<file path="src/rtl/fpadd_operand_sequencer.sv">
// fpadd_operand_sequencer: front-panel controller for the FP adder.
// Collects two 32-bit operands a byte at a time from the switches.
// It then starts the adder, waits for its result under a watchdog, and shows
// the result byte by byte on the LEDs.
// Optional feature macro: FPSEQ_RESULT_CHAIN_EN. When it is defined, back in SHOW
// copies the result into op_a and resumes at LOAD_B (accumulate chain).
module fpadd_operand_sequencer #(
  parameter int unsigned TIMEOUT_CYCLES = 255
) (
  input  logic        clk,
  input  logic        rst,
  input  logic        btn_enter,
  input  logic        btn_back,
  input  logic [7:0]  sw,
  output logic [31:0] op_a,
  output logic [31:0] op_b,
  output logic        add_start,
  input  logic        add_done,
  input  logic [31:0] add_result,
  output logic [7:0]  led,
  output logic        busy,
  output logic        err
);

  localparam int unsigned CNT_W  = $clog2(TIMEOUT_CYCLES + 1);
  localparam int unsigned WORD_W = 32;
  localparam int unsigned IDX_W  = 2;

  typedef enum logic [2:0] {
    S_LOAD_A = 3'd0,
    S_LOAD_B = 3'd1,
    S_START  = 3'd2,
    S_WAIT   = 3'd3,
    S_SHOW   = 3'd4,
    S_ERR    = 3'd5
  } state_t;

  state_t             state_q;
  logic [IDX_W-1:0]   idx_q;
  logic [WORD_W-1:0]  op_a_q;
  logic [WORD_W-1:0]  op_b_q;
  logic [WORD_W-1:0]  result_q;
  logic [CNT_W-1:0]   cnt_q;
  logic [CNT_W-1:0]   cnt_d;
  logic               enter;
  logic               back;
  logic [3:0]         idx_oh;

  // Both buttons in the same cycle cancel each other out.
  assign enter = btn_enter & ~btn_back;
  assign back  = btn_back & ~btn_enter;
  assign cnt_d = cnt_q + CNT_W'(1);

  // Sequencer state, byte index, operand/result registers and watchdog.
  always_ff @(posedge clk) begin
    if (rst) begin
      state_q  <= S_LOAD_A;
      idx_q    <= 2'd3;
      op_a_q   <= '0;
      op_b_q   <= '0;
      result_q <= '0;
      cnt_q    <= '0;
    end else begin
      case (state_q)
        S_LOAD_A: begin
          if (enter) begin
            op_a_q[{idx_q, 3'b000} +: 8] <= sw;
            if (idx_q == 2'd0) begin
              state_q <= S_LOAD_B;
              idx_q   <= 2'd3;
            end else begin
              idx_q <= idx_q - 2'd1;
            end
          end else if (back && (idx_q != 2'd3)) begin
            idx_q <= idx_q + 2'd1;
          end
        end
        S_LOAD_B: begin
          if (enter) begin
            op_b_q[{idx_q, 3'b000} +: 8] <= sw;
            if (idx_q == 2'd0) begin
              state_q <= S_START;
            end else begin
              idx_q <= idx_q - 2'd1;
            end
          end else if (back) begin
            if (idx_q != 2'd3) begin
              idx_q <= idx_q + 2'd1;
            end else begin
              state_q <= S_LOAD_A;
              idx_q   <= 2'd0;
            end
          end
        end
        S_START: begin
          cnt_q   <= '0;
          state_q <= S_WAIT;
        end
        S_WAIT: begin
          // A done arriving on the timeout cycle takes priority over the fault.
          if (add_done) begin
            result_q <= add_result;
            state_q  <= S_SHOW;
            idx_q    <= 2'd3;
          end else begin
            cnt_q <= cnt_d;
            if (cnt_d == CNT_W'(TIMEOUT_CYCLES)) begin
              state_q <= S_ERR;
            end
          end
        end
        S_SHOW: begin
          if (enter) begin
            idx_q <= idx_q - 2'd1;
          end else if (back) begin
`ifdef FPSEQ_RESULT_CHAIN_EN
            op_a_q  <= result_q;
            state_q <= S_LOAD_B;
`else
            state_q <= S_LOAD_A;
`endif
            idx_q <= 2'd3;
          end
        end
        S_ERR: begin
          if (enter || back) begin
            state_q <= S_LOAD_A;
            idx_q   <= 2'd3;
          end
        end
        default: begin
          state_q <= S_LOAD_A;
          idx_q   <= 2'd3;
        end
      endcase
    end
  end

  // Panel outputs decoded purely from registered state.
  always_comb begin
    idx_oh    = 4'b0001 << idx_q;
    led       = 8'h00;
    add_start = 1'b0;
    busy      = 1'b0;
    err       = 1'b0;
    case (state_q)
      S_LOAD_A: led = {4'h1, idx_oh};
      S_LOAD_B: led = {4'h2, idx_oh};
      S_START: begin
        led       = 8'h40;
        add_start = 1'b1;
      end
      S_WAIT: begin
        led  = 8'h40;
        busy = 1'b1;
      end
      S_SHOW:  led = result_q[{idx_q, 3'b000} +: 8];
      S_ERR: begin
        led = 8'hEE;
        err = 1'b1;
      end
      default: led = 8'h00;
    endcase
  end

  assign op_a = op_a_q;
  assign op_b = op_b_q;

endmodule

</file>
<file path="config.mk">
export PLATFORM = ihp-sg13g2
export DESIGN_NAME = fpadd_operand_sequencer
export DESIGN_NICKNAME = d
export VERILOG_FILES = /design/src/rtl/fpadd_operand_sequencer.sv
export SDC_FILE = /design/constraint.sdc
export NUM_CORES = 1
export LEC_CHECK = 0
export BUFFER_PORTS_ARGS = -buffer_cell sg13g2_buf_1
export CAP_MARGIN = 20
export CORE_MARGIN = 25
export CORE_UTILIZATION = 38
export CTS_CLUSTER_DIAMETER = 150
export CTS_CLUSTER_SIZE = 4
export DETAILED_ROUTE_END_ITERATION = 6
export PLACE_DENSITY = 0.64
export SLEW_MARGIN = 20
export SYNTH_ARGS = -nofsm -noshare
export SYNTH_HDL_FRONTEND = slang
export SYNTH_SLANG_ARGS = --single-unit
</file>
<file path="constraint.sdc">
create_clock -name clk -period 1.55 [get_ports clk]
set_clock_uncertainty 0.05 [all_clocks]
set_input_delay 0.0775 -clock clk [delete_from_list [all_inputs] [get_ports clk]]
set_output_delay 0.0775 -clock clk [all_outputs]
set_load 0.05 [all_outputs]
</file>
=== Word-level counts from Yosys, hierarchy flattened ===
Cells that the tools add are included.

* Register bits: 109
* Bits in latches: 0
* Memory bits (writable): 0
* Bits in read-only memories: 0
* Output and inout port bits: 75
* Logic and storage cells: 84
* Memories: 0

* Add/sub/neg operators: 4
* Multipliers: 0
* Div/mod/pow operators: 0
* Order comparisons: 0
* Equal/unequal tests: 21
* Shift operators: 4
* Muxes and demuxes: 32
* Bitwise logic cells: 5
* Reductions and logical operators: 12

{| class="wikitable"
|+ Operators with widths
! cell !! count
|-
| $bwmux 32 || 2
|-
| $pmux 8 s5 || 1
|-
| $mux 3 || 11
|-
| $shift 8x7->32 const A || 1
|-
| $shiftx 32x6->8 || 1
|-
| $shiftx 8x7->32 || 1
|-
| $mux 2 || 11
|-
| $ne 3x3->1 const B || 7
|-
| $pmux 3 s6 || 1
|-
| $ne 2x2->1 const B || 8
|-
| $pmux 8 s2 || 1
|-
| $pmux 2 s6 || 1
|-
| $reduce_and 9->1 || 1
|-
| $add 8x1->8 const B || 1
|-
| $eq 8x8->1 const B || 1
|-
| $mux 8 || 1
|-
| $reduce_and 2->1 || 4
|-
| $neg 5->7 || 1
|-
| $reduce_and 7->1 || 1
|-
| $eq 3x2->1 const B || 2
|-
| $eq 3x3->1 const B || 2
|-
| $shl 1x2->4 const A || 1
|-
| $eq 3x1->1 const B || 1
|-
| $logic_not 3->1 || 1
|-
| 10 further kinds || 15
|}

=== Longest topological paths before layout ===
Gate-level depths: netlist of run 1.

* Depth after elaboration: 6
* Gate-level depth with buffers: 8
* Gate-level depth less buffers: 5

=== Least setup slack after synthesis of run 1 ===
OpenSTA, ideal clock, no wires.

* Path type: reg-to-output
* From: register idx_q[1]
* To: output port led[3]
* Data arrival time: 1.090 ns
* Required time: 1.422 ns
* Path slack: 0.332 ns
* Cell stages (with the launch flop): 8
* Path through: dfrbpq_1 buf_1 nor2b_1 buf_1 a21oi_1 o21ai_1 nand2_1 a21oi_1

* Cells in the longest elaborated chain, start to end: 2
* Elaborated cells between the ends (all ways): 3
* Those cells by class: shift (2); mux (1)

{| class="wikitable"
|+ RTL lines
! what !! line !! RTL
|-
| from (decl) || 39 || <nowiki>logic [IDX_W-1:0] idx_q;</nowiki>
|-
| from (signal assigned) || 72 || <nowiki>idx_q <= idx_q - 2'd1;</nowiki>
|-
| from (signal assigned) || 75 || <nowiki>idx_q <= idx_q + 2'd1;</nowiki>
|-
| from (signal assigned) || 84 || <nowiki>idx_q <= idx_q - 2'd1;</nowiki>
|-
| $shiftx 32x6->8 / $shl 1x2->4 (equally long branches) || 157, 141 ||
|-
| $pmux 8 s5 * || 146 || <nowiki>case (state_q)</nowiki>
|-
| to (decl) || 20 || <nowiki>output logic [7:0] led,</nowiki>
|}

Every way passes the cells marked *; elsewhere a longest branch is shown, timed or not.

=== Worst setup path in the final report of run 1 ===
* From: register idx_q[1]
* To: output port led[0]

Same word-level chain as after synthesis.

==> results.yml, run 1 <==
logic_synthesis:
  synth_top_area_share_pct: 52.8
  yosys.area.top_type: "sg13g2_dfrbpq_1"
  synth.mux.area_fraction_pct: 2.04
  synth.cell_area_um2: 10100
  post_synthesis_compound_gate_area_fraction_pct: 14.3
  synthDistinctLibCells: 33
  top_ff_cell_synth: "sg13g2_dfrbpq_1"
  synthTopCellsByCount: "sg13g2_nand2_1 (168), sg13g2_dfrbpq_1 (109), sg13g2_a21oi_1 (82)"
  yosys_register_bits: 109
  postSynthCellCount: 602
  synthTopCellsByArea: "sg13g2_dfrbpq_1 (53%), sg13g2_nand2_1 (12%), sg13g2_a21oi_1 (7.4%)"
  ys_seq_area_share_pct: 52.8
  synth_simple_gate_area_share_pct: 23.0
  yosys_warnings: 1
  cell_with_the_most_instances_after_synthesis: "sg13g2_nand2_1"
  largest_family_of_logic_cells_by_synthesized_area: "simple AND/OR/NAND/NOR gates"
  mean_instance_size_in_the_synthesized_netlist_um2: 16.8
  synth_xor_area_share_pct: 0.717
drt:
  detail_route.first_pass.iterations: 4
  avgViaCountPerCell: 5.26
  detailroute.via_count: 4653
  overall_routed_net_length_um: 22300
  detailed_route_iter0_violations: 223
  remaining_drc_errors: 0
  ant_nets: 0
  routedWlPerCell_um: 25.2
global_route:
  grt_overflow: 0
  grtUsageTotal_pct: 6.67
  first_global_vias: 4890
  antenna_violations_before_repair: 0
  pin_count_of_the_biggest_net_entering_global_routing: 17
  grt_pass1_wl_um: 33900
clocking:
  worst_skew_pair.late_latency_ns: 0.30
  numCtsBuffers: 17
  cts_tree: "done"
  clkTransAtPathRegs_ns: 0.03
  clock-root-buffer: "sg13g2_buf_8"
  cts_num_sinks: 109
  max-clock-path-buffers: 2
  htree_levels: 4
  cts.repair_timing.setup_buffer_count: 0
sta:
  max_freq_mhz: 691
  post-route-min-period_ns: 1.45
  maxSlewViolCount: 0
  final.hold.worst_slack_ns: 0.0671
  worst_slack_ns: 0.102
  rsz0062_at_grt: "no"
  timing.max_slew.rel_slack_pct: 86.8
  setup_viol: 0
  layout_worst_path_cycle_share_pct: 93.4
  worst-slew-pin-transition_ns: 0.330
  setup-tns-final_ns: 0
  max_fanout_violation_count: 1
  final-hold-violation-count: 0
setup_path:
  critical_path_peak_fanout: 5
  timing.critical_path.slowest_stage_cell: "sg13g2_dfrbpq_2"
  critical_path_class: "flip-flop to output port"
  start_kind: "flip-flop"
  critPathCaptureType: "output port"
  timing.critical_path.cells: "buf_8, buf_4, mux2_1, a22oi_1, inv_1, a22oi_1, o21ai_1, buf_8"
  cp_slowest_stage_delay_ns: 0.22
  critical_path_arrival_ns: 1.32
  required_worst_endpoint_ns: 1.42
power:
  power.density_nw_per_um2: 529
  leakage_nw: 869
  power.ir.vdd_worst_v: 0.00949
die:
  die_width_um: 213
  die_height_um: 213
  die-area_um2: 45500
  tap_cell_instance_count: 0
  core_um2: 25800
  effective_utilization_at_floorplan_pct: 39.2
  rows: 42
  io-pin-count: 120
placed_design:
  port-buffer-count: 119
  place_hpwl_um: 17300
  dpl-instance-area_um2: 11600
  gpl.final_weighted_congestion: 0.552
  place_ws_ns: 0.189
final_layout:
  cell_area_after_layout_um2: 12900
  post-route-util_pct: 50.0
  insertedDiodeCount: 0
  fillers: 1515
  area.growth.synth_to_final_pct: 27.5
  nets: 928
  final_layout_size_suffix_gt1_share_pct: 12.7
flow_run:
  max_cap_viol_count: 0
run_status:
  violations: "fanout limit"
  result_of_the_run: "finished with violations"
worst_hold_path:
  hold_path_class: "primary input to flip-flop"
==> kinds of logic (layout without fill, tap and decap cells) <==
| kind of cell | count (synthesis) | count (layout) |
|---|---|---|
| DFF | 109 | 109 |
| AOI/OAI and AO/OA | 139 | 139 |
| buffers and inverters | 62 | 236 |
| muxes | 7 | 7 |
| other | 1 | 109 |
| xor gates and xnor gates | 5 | 5 |
| and+or+nand+nor | 279 | 279 |
==> what timing repair did <==
| item | 4_1_cts | 5_1_grt |
|---|---|---|
| gates cloned | 0 | 0 |
| hold buffers | 33 | 0 |
| setup endpoints to repair | 4 | 6 |
| hold endpoints to repair | 35 | 0 |
| pin swaps | 1 | 1 |
| resized for setup | 4 | 9 |
==> flip-flops by register name, summed over array words and instances (netlist names) <==
register and count:
op_a 32, op_b 32, result_q 32, cnt_q 8
state_q 3, idx_q 2
==> metrics by stage <==
| stage | power (mW) | cells |
|---|---|---|
| 2_1_floorplan | 4.31 | 710 |
| 3_3_place_gp | 4.43 | 831 |
| 3_5_place_dp | 4.44 | 831 |
| 4_1_cts | 6.86 | 884 |
| 5_1_grt | 7.02 | 884 |
| 6_report | 6.82 | 884 |
==> worst paths after layout <==
path                             start                        end  slack (ns)  depth (start not counted)
min reg2reg  result_q[15]$_SDFFE_PP0P_  result_q[15]$_SDFFE_PP0P_        0.24                          2
min                           add_done      cnt_q[1]$_SDFFE_PP0P_        0.07                          4
max              idx_q[1]$_SDFFE_PP1P_                     led[0]        0.10                          8
max reg2reg    state_q[1]$_SDFFE_PP0P_      op_a[13]$_SDFFE_PP0P_        0.17                          5
==> worst max-delay path, delay by kind of cell (launching register included) <==
| family | cells | cell delay [ns] |
|---|---|---|
| buffers and inverters | 4 | 0.36 |
| DFF | 1 | 0.22 |
| AOI/OAI and AO/OA | 3 | 0.29 |
| muxes | 1 | 0.16 |
==> layout make-up <==
| type | count | area, um^2 | share of cell area, % |
|---|---|---|---|
| clock inverters | 3 | 16.3 | 0.127 |
| tie cells | 109 | 791 | 6.13 |
| flip-flops and latches | 109 | 5340 | 41.4 |
| clock buffers | 17 | 749 | 5.81 |
| multi-input cells | 430 | 4050 | 31.4 |
| inverters | 12 | 68.9 | 0.534 |
| repair buffers | 204 | 1890 | 14.6 |
==> where the power goes <==
| group | internal [mW] | switching (mW) |
|---|---|---|
| registers | 3.86 | 0.0201 |
| clock network | 1.55 | 0.801 |
| logic | 0.230 | 0.359 |
| total | 5.64 | 1.18 |
==> placed cells by master (no fill, tap or decap), drive strengths merged, types with 2 or more instances in the layout <==
cell type / instances
and4: 2
mux2: 3
o21ai: 21
nor4: 4
nand4: 5
buf: 188
nor3: 8
nor2: 17
mux4: 4
nand2b: 3
or2: 2
a22oi: 3
tiehi: 109
dlygate4sd3: 33
xor2: 4
and2: 15
nor2b: 6
inv: 15
dfrbpq: 109
a21oi: 114
nand2: 209
nand3: 7
==> layer usage <==
| metal | track usage (%) | wire length, um | vias to the layer above |
|---|---|---|---|
| Metal3 | 10.6 | 9930 | 45 |
| Metal2 | 16.8 | 12200 | 2081 |
| Metal1 | - | - | 2527 |
| Metal4 | 0 | 177 | 0 |
| Metal5 | 0 | 0 | - |
Note: power is estimated with default switching activity, not from simulation.
==> run 2, diff against run 1 <==
--- a/config.mk
+++ b/config.mk
@@ -7,7 +7,7 @@
 export LEC_CHECK = 0
 export BUFFER_PORTS_ARGS = -buffer_cell sg13g2_buf_1
 export CAP_MARGIN = 20
-export CORE_MARGIN = 25
+export CORE_MARGIN = 17
 export CORE_UTILIZATION = 38
 export CTS_CLUSTER_DIAMETER = 150
 export CTS_CLUSTER_SIZE = 4
==> constraint.sdc (replaced) <==
create_clock -name clk -period 1.55 [get_ports clk]
set_clock_uncertainty 0.05 [all_clocks]
set_input_delay 0.0775 -clock clk [delete_from_list [all_inputs] [get_ports clk]]
set_output_delay 0.0775 -clock clk [all_outputs]
set_load 0.1 [all_outputs]
==> results.yml, run 2 (synthesis gave the netlist of run 1 again) <==
run_status:
  result_of_the_run: "finished with violations"
  violations: "fanout limit"
final_layout:
  final_layout_size_suffix_gt1_share_pct: 13.9
  cell_area_after_layout_um2: 12900
  commonest_non_fill_non_tap_cells_in_the_layout: "sg13g2_nand2_1 (168), sg13g2_buf_1 (138), sg13g2_tiehi (109)"
  mostFrequentLayoutCell: "sg13g2_nand2_1"
  nets: 916
  area.growth.synth_to_final_pct: 27.5
  insertedDiodeCount: 0
sta:
  max_fanout_violation_count: 1
  layout_worst_path_cycle_share_pct: 91.8
  final-hold-violation-count: 0
  max_freq_mhz: 703
  timing.max_slew.rel_slack_pct: 82.4
  setup_viol: 0
  worst-slew-pin-transition_ns: 0.441
  post-route-min-period_ns: 1.42
  setup-tns-final_ns: 0
  rsz0062_at_grt: "no"
  maxSlewViolCount: 0
clocking:
  cts_tree: "done"
  clock-root-buffer: "sg13g2_buf_8"
  cts_num_sinks: 109
  numCtsBuffers: 17
  cts.repair_timing.setup_buffer_count: 0
  clkTransAtPathRegs_ns: 0.03
  worst_skew_pair.late_latency_ns: 0.31
  max-clock-path-buffers: 2
  htree_levels: 4
drt:
  remaining_drc_errors: 0
  routedLengthmetal2_um: 11200
  ant_nets: 0
  avgViaCountPerCell: 5.18
  routedWlPerCell_um: 24.3
  detail_route.first_pass.iterations: 4
  detailroute.via_count: 4518
  detailroute.wirelength.metal3_um: 9710
  detailed_route_iter0_violations: 147
  metal4RoutedLength_um: 219
  overall_routed_net_length_um: 21200
setup_path:
  rr_endpoint: "op_a[2]$_SDFFE_PP0P_"
  required_worst_endpoint_ns: 1.42
  cp-endpoint: "led[6]"
  start_kind: "flip-flop"
  critical_path_class: "flip-flop to output port"
  regToRegStartpoint: "state_q[1]$_SDFFE_PP0P_"
  startpoint: "idx_q[0]$_SDFFE_PP1P_"
  critical_path_arrival_ns: 1.30
  critPathCaptureType: "output port"
  worstSetupPathDepth: 5
  cp_slowest_stage_delay_ns: 0.24
  timing.critical_path.slowest_stage_cell: "sg13g2_mux4_1"
  worst-r2r-cell-count: 5
  critical_path.n_buffers_inverters: 2
  cpLargestDelayFamily: "buffers and inverters"
  critical_path_peak_fanout: 7
  timing.critical_path.cells: "buf_4, mux4_1, o21ai_1, nand2_1, buf_8"
  rrSetupSlack_ns: 0.14
die:
  tap_cell_instance_count: 0
  die_height_um: 197
  io-pin-count: 120
  core_um2: 25800
  die-area_um2: 38900
  rows: 42
  die_width_um: 197
  effective_utilization_at_floorplan_pct: 39.2
power:
  power.ir.vdd_worst_v: 0.00932
  power.density_nw_per_um2: 536
  leakage_nw: 876
placed_design:
  dpl-instance-area_um2: 11600
  gpl.final_weighted_congestion: 0.543
  port-buffer-count: 119
  place_hpwl_um: 16400
global_route:
  grt_overflow: 0
  pin_count_of_the_biggest_net_entering_global_routing: 17
  antenna_violations_before_repair: 0
  first_global_vias: 4789
  grtUsageTotal_pct: 7.45
  grt_pass1_wl_um: 32800
worst_hold_path:
  hold_path_class: "primary input to flip-flop"
flow_run:
  max_cap_viol_count: 0
==> run 2: cell count changes in the layout (fill, tap and decap cells not counted) <==
cell | previous run | this run
sg13g2_buf_8 | 6 | 9
sg13g2_buf_2 | 7 | 9
sg13g2_buf_4 | 2 | 4
sg13g2_nor4_2 | 0 | 1
sg13g2_dfrbpq_1 | 108 | 107
sg13g2_nor4_1 | 4 | 3
sg13g2_dfrbpq_2 | 1 | 2
sg13g2_buf_1 | 157 | 138
==> run 2: metrics by stage <==
| step | setup WS (ns) | util [%] | power (mW) | instances | hold WS [ns] |
|---|---|---|---|---|---|
| after floorplan | 0.0000198 | - | 4.41 | 710 | 0.133 |
| after detailed placement | 0.126 | 44.8 | 4.54 | 820 | 0.199 |
| after global placement | 0.157 | 44.8 | 4.54 | 820 | 0.194 |
| after global routing | 0.00642 | 49.9 | 7.13 | 872 | 0.0588 |
| after CTS | 0.00135 | 49.8 | 6.96 | 873 | 0.0485 |
| final | 0.127 | 49.9 | 6.92 | 872 | 0.0666 |
==> run 2: timing repair <==
| action | 4_1_cts | 5_1_grt |
|---|---|---|
| endpoints found under the hold margin | 34 | 0 |
| resized for setup | 0 | 10 |
| setup endpoints to repair | 0 | 11 |
| hold buffers | 33 | 0 |
==> run 2: worst min path at each step <==
stage / start / end / slack [ns] / cells after the start
6_report: sw[7] / op_a[7]$_SDFFE_PP0P_ / 0.07 / 3
2_1_floorplan: add_result[0] / result_q[0]$_SDFFE_PP0P_ / 0.13 / 2
3_3_place_gp: add_result[5] / result_q[5]$_SDFFE_PP0P_ / 0.19 / 3
4_1_cts: sw[7] / op_a[7]$_SDFFE_PP0P_ / 0.05 / 3
5_1_grt: sw[7] / op_a[7]$_SDFFE_PP0P_ / 0.06 / 3
3_5_place_dp: add_result[31] / result_q[31]$_SDFFE_PP0P_ / 0.20 / 3
==> run 2: worst reg2reg max path, stage by stage (launching register included) <==
cell and delay, ns:
sg13g2_dfrbpq_1 0.24, sg13g2_or2_1 0.19, sg13g2_nor3_2 0.31, sg13g2_and2_1 0.34
sg13g2_nand2_2 0.10, sg13g2_a21oi_2 0.07
==> run 2: area by class of cell <==
| cell class | count | area (um^2) |
|---|---|---|
| Fill cell | 1484 | 12900 |
| Inverter | 12 | 68.9 |
| Clock inverter | 3 | 16.3 |
| Timing Repair Buffer | 192 | 1870 |
| Tie cell | 109 | 791 |
| Clock buffer | 17 | 749 |
| Multi-Input combinational cell | 430 | 4060 |
| Sequential cell | 109 | 5340 |
==> run 2: power breakdown <==
group          internal, mW  switching, mW
logic                 0.235          0.453
clock network          1.55          0.796
registers              3.86         0.0213
==> run 2: routing by layer <==
metal   share of wire (%)  GRT usage, %
Metal2                 53          18.0
Metal3                 46          12.3
Metal4                1.0        0.0910
Metal5                  0             0
